`src/rtl/glyph_pkg.sv`:
```
`default_nettype none
// +----------------------------------------------------------------------------+
// | glyph_pkg : shared constants, scan state encoding and a width helper for   |
// |             the glyph tile capture/scanout block.                          |
// | Revision  : 1.0 - initial release                                          |
// +----------------------------------------------------------------------------+
package glyph_pkg;

  localparam int         c_TILE_W    = 32;
  localparam int         c_TILE_H    = 32;
  localparam logic [2:0] c_FG_COLOUR = 3'b111;
  localparam logic [2:0] c_BG_COLOUR = 3'b000;
  localparam int         c_LOCAL_XW  = 5;
  localparam int         c_LOCAL_YW  = 5;

  typedef enum logic [1:0] {
    IDLE = 2'd0,
    SCAN = 2'd1,
    DONE = 2'd2
  } scan_state_t;

  // Index width that stays legal for a degenerate 1-wide dimension.
  function automatic int idxWidth(input int n);
    return (n > 1) ? $clog2(n) : 1;
  endfunction

endpackage
`default_nettype wire

```
`src/rtl/glyph_tile_scanout_counter.sv`:
```
`default_nettype none
// +----------------------------------------------------------------------------+
// | tile_raster_counter : row-major x/y index pair with advance and last flag. |
// | Revision            : 1.0 - initial release                                |
// +----------------------------------------------------------------------------+
module tile_raster_counter #(
  parameter int TILE_W = 32,
  parameter int TILE_H = 32,
  parameter int XW     = 5,
  parameter int YW     = 5
) (
  input  logic          clk,
  input  logic          resetn,
  input  logic          i_restart,
  input  logic          i_advance,
  output logic [XW-1:0] o_x,
  output logic [YW-1:0] o_y,
  output logic          o_last
);

  localparam logic [XW-1:0] c_X_MAX = XW'(TILE_W - 1);
  localparam logic [YW-1:0] c_Y_MAX = YW'(TILE_H - 1);

  logic [XW-1:0] r_x;
  logic [YW-1:0] r_y;

  always_ff @(posedge clk) begin
    if (!resetn || i_restart) begin
      r_x <= '0;
      r_y <= '0;
    end else if (i_advance) begin
      if (r_x == c_X_MAX) begin
        r_x <= '0;
        r_y <= (r_y == c_Y_MAX) ? '0 : r_y + 1'b1;
      end else begin
        r_x <= r_x + 1'b1;
      end
    end
  end

  assign o_x    = r_x;
  assign o_y    = r_y;
  assign o_last = (r_x == c_X_MAX) && (r_y == c_Y_MAX);

endmodule
`default_nettype wire

```
`src/rtl/glyph_tile_scanout.sv`:
```
`default_nettype none
// +----------------------------------------------------------------------------+
// | glyph_tile_scanout : captures drawer pixel writes into a 1-bit tile bitmap |
// |   and replays it as a valid/ready (x,y,colour) stream. Define              |
// |   GLYPH_SKIP_BLANK_EN to present only set pixels during readback.          |
// | Revision : 1.0 - initial release                                           |
// +----------------------------------------------------------------------------+
module glyph_tile_scanout
  import glyph_pkg::*;
#(
  parameter int         TILE_W    = c_TILE_W,
  parameter int         TILE_H    = c_TILE_H,
  parameter logic [2:0] FG_COLOUR = c_FG_COLOUR,
  parameter logic [2:0] BG_COLOUR = c_BG_COLOUR
) (
  input  logic       clk,
  input  logic       resetn,
  input  logic       clear,
  input  logic       cap_en,
  input  logic [7:0] cap_x,
  input  logic [6:0] cap_y,
  input  logic [7:0] org_x,
  input  logic [6:0] org_y,
  input  logic       scan_start,
  output logic       out_valid,
  input  logic       out_ready,
  output logic [7:0] out_x,
  output logic [6:0] out_y,
  output logic [2:0] out_colour,
  output logic       busy,
  output logic       scan_done
);

  localparam int c_XW   = idxWidth(TILE_W);
  localparam int c_YW   = idxWidth(TILE_H);
  localparam int c_NPIX = TILE_W * TILE_H;
  localparam int c_IW   = idxWidth(c_NPIX);
`ifdef GLYPH_SKIP_BLANK_EN
  localparam bit c_SKIP_BLANK = 1'b1;
`else
  localparam bit c_SKIP_BLANK = 1'b0;
`endif

  scan_state_t       r_state;
  logic [c_NPIX-1:0] r_bitmap;
  logic [7:0]        r_orgX;
  logic [6:0]        r_orgY;

  logic [c_XW-1:0]   w_scanX;
  logic [c_YW-1:0]   w_scanY;
  logic              w_scanLast;
  logic [8:0]        w_locX;
  logic [8:0]        w_locY;
  logic              w_capHit;
  logic [c_IW-1:0]   w_capIdx;
  logic [c_IW-1:0]   w_scanIdx;
  logic              w_pixSet;
  logic              w_inScan;
  logic              w_present;
  logic              w_step;
  logic              w_start;

  // 9-bit difference: a borrow shows up as a large value, but the >= guards make that explicit.
  assign w_locX   = {1'b0, cap_x} - {1'b0, org_x};
  assign w_locY   = {2'b0, cap_y} - {2'b0, org_y};
  assign w_capHit = cap_en && (cap_x >= org_x) && (cap_y >= org_y)
                    && (32'(w_locX) < TILE_W) && (32'(w_locY) < TILE_H);
  assign w_capIdx = c_IW'(32'(w_locY) * TILE_W + 32'(w_locX));

  assign w_scanIdx = c_IW'(32'(w_scanY) * TILE_W + 32'(w_scanX));
  assign w_pixSet  = r_bitmap[w_scanIdx];
  assign w_inScan  = (r_state == SCAN);
  assign w_present = c_SKIP_BLANK ? w_pixSet : 1'b1;
  // Blank pixels in skip mode advance without waiting for the consumer.
  assign w_step    = w_inScan && (!w_present || out_ready);
  assign w_start   = (r_state == IDLE) && scan_start;

  tile_raster_counter #(
    .TILE_W (TILE_W),
    .TILE_H (TILE_H),
    .XW     (c_XW),
    .YW     (c_YW)
  ) u_counter (
    .clk       (clk),
    .resetn    (resetn),
    .i_restart (w_start),
    .i_advance (w_step),
    .o_x       (w_scanX),
    .o_y       (w_scanY),
    .o_last    (w_scanLast)
  );

  always_ff @(posedge clk) begin
    if (!resetn) begin
      r_state  <= IDLE;
      r_bitmap <= '0;
      r_orgX   <= '0;
      r_orgY   <= '0;
    end else begin
      case (r_state)
        IDLE: begin
          if (clear)         r_bitmap           <= '0;
          else if (w_capHit) r_bitmap[w_capIdx] <= 1'b1;
          if (scan_start) begin
            r_orgX  <= org_x;
            r_orgY  <= org_y;
            r_state <= SCAN;
          end
        end
        SCAN:    if (w_step && w_scanLast) r_state <= DONE;
        DONE:    r_state <= IDLE;
        default: r_state <= IDLE;
      endcase
    end
  end

  assign out_valid  = w_inScan && w_present;
  assign busy       = w_inScan;
  assign scan_done  = (r_state == DONE);
  assign out_x      = out_valid ? (r_orgX + 8'(w_scanX)) : '0;
  assign out_y      = out_valid ? (r_orgY + 7'(w_scanY)) : '0;
  assign out_colour = out_valid ? (w_pixSet ? FG_COLOUR : BG_COLOUR) : '0;

endmodule
`default_nettype wire

```
`config.mk`:
```
export PLATFORM = ihp-sg13g2
export DESIGN_NAME = glyph_tile_scanout
export DESIGN_NICKNAME = d
export VERILOG_FILES = /design/src/rtl/glyph_pkg.sv /design/src/rtl/glyph_tile_scanout_counter.sv /design/src/rtl/glyph_tile_scanout.sv
export SDC_FILE = /design/constraint.sdc
export NUM_CORES = 2
export LEC_CHECK = 0
export ABC_AREA = 1
export CAP_MARGIN = 25
export CORE_MARGIN = 30
export CORE_UTILIZATION = 40
export CTS_BUF_LIST = sg13g2_buf_4
export CTS_CLUSTER_SIZE = 4
export DETAILED_ROUTE_END_ITERATION = 10
export DONT_BUFFER_PORTS = 1
export PLACE_DENSITY = 0.56
export SYNTH_ARGS = -nofsm -noshare
export SYNTH_HDL_FRONTEND = slang
export SYNTH_SLANG_ARGS = --single-unit
```
`constraint.sdc`:
```
create_clock -name clk -period 1.9 [get_ports clk]
set_input_delay 0.19 -clock clk [delete_from_list [all_inputs] [get_ports clk]]
set_output_delay 0.19 -clock clk [all_outputs]
set_load 0.01 [all_outputs]
```
==> Word level (Yosys, flattened, before mapping) <==
Cells that the tools add are included.
Widths: inputs -> output; s select.
{ "op_classes": {"magnitude_cmp": 7, "mux": 15, "addsub": 8, "n_reduce_logical": 17, "bitwise_logic": 1, "n_eq_ne": 6} }
{ "ops": {"columns": ["operator", "count"], "rows": [
  ["$mux 1024", 2],
  ["$or 1024x1024->1024", 1],
  ["$lt 10x11->1 const B", 2],
  ["$lt 9x6->1 const B", 2],
  ["$add 10x5->10", 1],
  ["$add 10x9->10", 1],
  ["$add 5x1->5 const B", 2],
  ["$bmux 1 s10", 1],
  ["$demux 1 s10", 1],
  ["$eq 5x5->1 const B", 2],
  ["$ge 10x1->1 const B", 1],
  ["$mux 5", 2],
  ["$logic_and 1x1->1", 9],
  ["$sub 8x8->9", 1],
  ["$add 8x5->8", 1],
  ["$ge 8x8->1", 1],
  ["$mux 8", 1],
  ["$reduce_and 2->1", 4],
  ["$sub 7x7->8", 1],
  ["$add 7x5->7", 1],
  ["$ge 7x7->1", 1],
  ["$mux 7", 1],
  ["$mux 3", 2],
  ["$mux 2", 2],
  ["10 further kinds", 11]
]} }
{ "totals": {"inputBits": 36, "ff_bits": 1051} }

==> Longest topological paths before layout <==
{ "logic_depth": {"depth_word": 9, "mapped_depth": 27, "depth_no_buf": 24} }

==> Modules after synthesis <==
A second synthesis with hierarchy kept.
{ "unflattened": {"hier_cells": 6817, "area_unflattened_um2": 102511.3} }
{ "modules_own_cells": {"columns": ["module", "cells_per_inst", "instances", "seq_area_each_um2", "area_per_inst_um2"], "rows": [
  ["glyph_tile_scanout", 6757, 1, 50997.3, 101609.5],
  ["tile_raster_counter", 60, 1, 489.9, 901.8]
]} }

==> Least setup slack after synthesis <==
OpenSTA, ideal clock, no wires.
{ "synth_path": {"kind": "input port to flip-flop", "from": "in org_x[0]", "to": "reg r_bitmap[696]", "path_buffers": 3, "arrival_ps": 1963, "required_ps": 1772, "setup_ps": 128, "cell_stages": 21, "setup_slack_ps": -191, "cell_sequence": "inv_2 -> nor2_2 -> o21ai_1 -> nand2_2 -> nand2_2 -> nand2_2 -> nand2_2 -> nand2_2 -> nand3_1 -> nand3_1 -> nand2_2 -> o21ai_1 -> xor2_1 -> xnor2_1 -> nand3_1 -> nor2b_2 -> buf_8 -> buf_16 -> buf_16 -> nand3_1 -> a21oi_2"} }
{ "synth_between": {"elab_chain_len": 9, "elab_cells_between_ends": 18, "classes_between": "2 x add/sub; 4 x order compare; 4 x mux; 1 x bitwise; 7 x reduce/logical"} }
{ "synth_rtl": {"columns": ["element", "line", "source"], "rows": [
  ["start, declared", "glyph_tile_scanout.sv:22", "input logic [7:0] org_x,"],
  ["$sub 8x8->9", "glyph_tile_scanout.sv:64", "assign w_locX = {1'b0, cap_x} - {1'b0, org_x};"],
  ["$add 10x9->10", "glyph_tile_scanout.sv:68", "assign w_capIdx = c_IW'(32'(w_locY) * TILE_W + 32'(w_locX));"],
  ["$lt 10x11->1 (implied by the code) / $ge 10x1->1 (equally long branches)", "glyph_tile_scanout.sv:103", "else if (w_capHit) r_bitmap[w_capIdx] <= 1'b1;"],
  ["$logic_and 1x1->1 (implied by the code)", "glyph_tile_scanout.sv:103", null],
  ["$mux 1 (implied by the code)", "glyph_tile_scanout.sv:103", null],
  ["$demux 1 s10", "glyph_tile_scanout.sv:103", null],
  ["$or 1024x1024->1024 (no source line)", null, null],
  ["$mux 1024", "glyph_tile_scanout.sv:103", null],
  ["$mux 1024", "glyph_tile_scanout.sv:102", "if (clear) r_bitmap <= '0;"],
  ["end signal, assigned", "glyph_tile_scanout.sv:96", "r_bitmap <= '0;"],
  ["end signal, assigned", "glyph_tile_scanout.sv:102", null],
  ["end signal, assigned by index", "glyph_tile_scanout.sv:103", null],
  ["end, declared", "glyph_tile_scanout.sv:45", "logic [c_NPIX-1:0] r_bitmap;"]
]} }
Several ways; a longest one is shown, not always the timed one. The select of a mux whose other input is x is not followed.
A chain may end at the register's enable or synchronous reset.

==> Final worst setup path <==
{ "layout_path": {"from": "reg u_counter.r_x[0], in the netlist u_counter.o_x[0]", "to": "out out_colour[1]"} }
{ "layout_between": {"elab_chain_len": 5} }
{ "layout_rtl": {"columns": ["element", "line", "source"], "rows": [
  ["start, declared", "glyph_tile_scanout_counter.sv:24", "logic [XW-1:0] r_x;"],
  ["start signal, assigned", "glyph_tile_scanout_counter.sv:36", "r_x <= r_x + 1'b1;"],
  ["$add 10x5->10", "glyph_tile_scanout.sv:70", "assign w_scanIdx = c_IW'(32'(w_scanY) * TILE_W + 32'(w_scanX));"],
  ["$bmux 1 s10", "glyph_tile_scanout.sv:71", "assign w_pixSet = r_bitmap[w_scanIdx];"],
  ["$mux 1 (implied by the code)", "glyph_tile_scanout.sv:71", null],
  ["$mux 3 (2 in a row)", "glyph_tile_scanout.sv:122", "assign out_colour = out_valid ? (w_pixSet ? FG_COLOUR : BG_COLOUR) : '0;"],
  ["end, declared", "glyph_tile_scanout.sv:29", "output logic [2:0] out_colour,"]
]} }
No other way between the ends. The select of a mux whose other input is x is not followed.

==> reports/metrics.csv <==
metric,value,unit
layout-drive-gt1-share,18.1,%
drv_fanout,1,
hpwl,195000,um
rsz0062_at_grt,true,
insertedDiodeCount,0,
cp_data_required_time,1.71,ns
finalSetupViolCount,15,
ir_drop,0.0123,V
slowest_stage,nand3_1,
tapCellCount,0,
io_pins,57,
ys_seq_area_share,50.4,%
grt_use_total,10.3,%
status,finished with violations,
cts_tree,done,
initial_core_util,40.2,%
finish.instance_area,128000,um2
final_cells,8838,
period_share,165,%
gp_congestion,0.491,
dr.pass1.iters,4,
cp_data_arrival_time,2.94,ns
maxSlewHeadroom,80.0,%
drt_iter0_markers,2597,
cts.sink_count,1051,
power.leakage,8550,nW
grt_overflow,0,
synth_top_area_cell,dfrbpq_1,
critPathLaunchType,flop,
pre_cts_slack,-0.831,ns
via_count,51006,
htree_levels,6,
placed_area,121000,um2
synth_cell_types,30,
hp-class,input pin to flop,
skew,0.0436,ns
ys_seq_elements,1051,
fillCellCount,14849,
placedCellCount,8402,
postRouteWirelength,259000,um
avgSynthCellArea,15.4,um2
crit_chain,"buf_2, nor2_2, buf_8, buf_16, buf_1, buf_8, buf_8, a22oi_1, nand3_1, nand3_1, nand3_1, nand3_1, a21o_1, nand4_1, nand3_1, nand3_1, and3_1, buf_8, buf_16",
drtAntennaViolNets,0,
nets,8854,
clk_pin_slew,0.04,ns
viasPerCell,5.77,
cap_violations,0,
antenna_found_initial,1,
min_period,3.13,ns
synth_area_leaders,"dfrbpq_1, nand3_1, a21oi_1",
fin_util,50.4,%
grt_pass1_wl,386000,um
clk_latency,0.71,ns
die_h,565,um
dieArea,319000,um2
powerDensity,419,nW/um2
grt_max_degree,17,
die_w,565,um
area_growth,25.2,%
synth_top_area_share,50.4,%
finalHoldViolCount,0,
grt_pass1_vias,52089,
synth_area,102000,um2
clk_path_buf_depth,4,
portBuffers,0,
cts_root_buf,buf_4,
fmax,319,MHz
worstMarginPinSlew,0.502,ns
cts_buffers,344,
core_area,254000,um2
synthCells,6606,
worst_setup_path_end_kind,output port,
violations,"fanout limit, setup timing",
final_max_slew_viol_count,0,
critPathMostFrequentCell,nand3_1,
fp-row-count,133,
wl_per_cell,29.3,um
ys_warn_count,1,
crit_type,flop to output port,
critical_path.max_stage_delay,0.26,ns
drc,0,
cp_max_fo,8,
finalWorstSetupSlack,-1.23,ns
cell usage in the layout (no fill, tap or decap), types with 15 or more instances in the layout:
cell / instances
o21ai_1: 300
a22oi_1: 105
buf_16: 56
buf_4: 527
inv_1: 1085
buf_1: 603
nand2_1: 201
xnor2_1: 15
a21oi_1: 1140
dlygate4sd3_1: 44
xor2_1: 16
nor2_1: 75
buf_8: 382
buf_2: 284
tiehi: 1051
a21oi_2: 292
nand2_2: 16
nor3_1: 17
nand3_1: 1477
dfrbpq_1: 1045
a221oi_1: 23
per-stage QoR:
step           hold slack [ns]  power, W  setup TNS [ns]
6_report                 0.173    0.0536           -8.25
4_1_cts                 0.0124    0.0534           -9.67
3_3_place_gp             0.281    0.0404         -515.34
5_1_grt                 0.0213    0.0554          -13.74
2_1_floorplan            0.275    0.0367         -122.23
3_5_place_dp             0.284    0.0404         -497.65
kinds of logic after synthesis:
| kind of cell | after synthesis | share of synthesized area [%] |
|---|---|---|
| AND/OR/NAND/NOR | 1848 | 16.0 |
| buffers and inverters | 1807 | 14.7 |
| AO/OA/AOI/OAI | 1868 | 18.4 |
| other | 1 | 0.00711 |
| XOR/XNOR | 31 | 0.441 |
| flip-flops | 1051 | 50.4 |
layout make-up:
| cell class | count | area, um2 | share of cell area, % |
|---|---|---|---|
| clock buffers | 365 | 5300 | 4.15 |
| clock inverters | 1 | 5.44 | 0.00426 |
| inverters | 1092 | 5980 | 4.68 |
| multi-input cells | 3747 | 35800 | 28.0 |
| flip-flops and latches | 1051 | 51500 | 40.3 |
| tie cells | 1051 | 7630 | 5.97 |
| repair buffers | 1531 | 21600 | 16.9 |
routing by layer:
layer   GRT usage [%]  wire length [um]
Metal2           23.5            127000
Metal5         0.0263               336
Metal3           17.8            122000
Metal4          0.303              8970
power breakdown:
group	switching, W	total (W)	internal, W
logic	0.00563	0.0103	0.00468
clock network	0.00626	0.0133	0.00701
registers	0.0000185	0.0300	0.0300
critical path, delay by kind of cell, from the launching register on:
kind	cells	cell delay, ns
buf+inv	8	0.67
simple gates	9	1.08
flops	1	0.21
compound gates	2	0.24
what timing repair did:
item	4_1_cts	5_1_grt
resized for setup	79	52
endpoints found under the setup margin	25	50
hold endpoints to repair	151	4
hold buffers	42	2
cloned	0	0
pin swaps	26	37
setup buffers	11	21
worst paths after layout:
path | slack (ns) | cells after the start | endpoint | start
max | -1.23 | 19 | out_colour[1] | u_counter.o_x[0]
min | 0.17 | 8 | r_bitmap[921] | cap_en
max reg2reg | -0.02 | 13 | r_state[1] | u_counter.o_x[0]
min reg2reg | 0.29 | 2 | r_bitmap[11] | r_bitmap[11]
synthesized netlist by cell type (all sizes together):
cell and instances:
nand4 9, nand2 217, nand3 1477, xnor2 15, a22oi 105, nor2 81, a21o 8, xor2 16
and2 5, buf 715, nor3 25, tiehi 1, a21oi 1432, o21ai 300, nand3b 1, a221oi 23
dfrbpq 1051, nand2b 9, and3 2, inv 1092, nor2b 22
sequential cells by signal, summed over array words and instances (netlist names):
signal and flops:
r_bitmap 1024, r_orgX 8, r_orgY 7, u_counter.o_y 5, u_counter.o_x 5, r_state 2
Power figures use the tool's default switching activity.
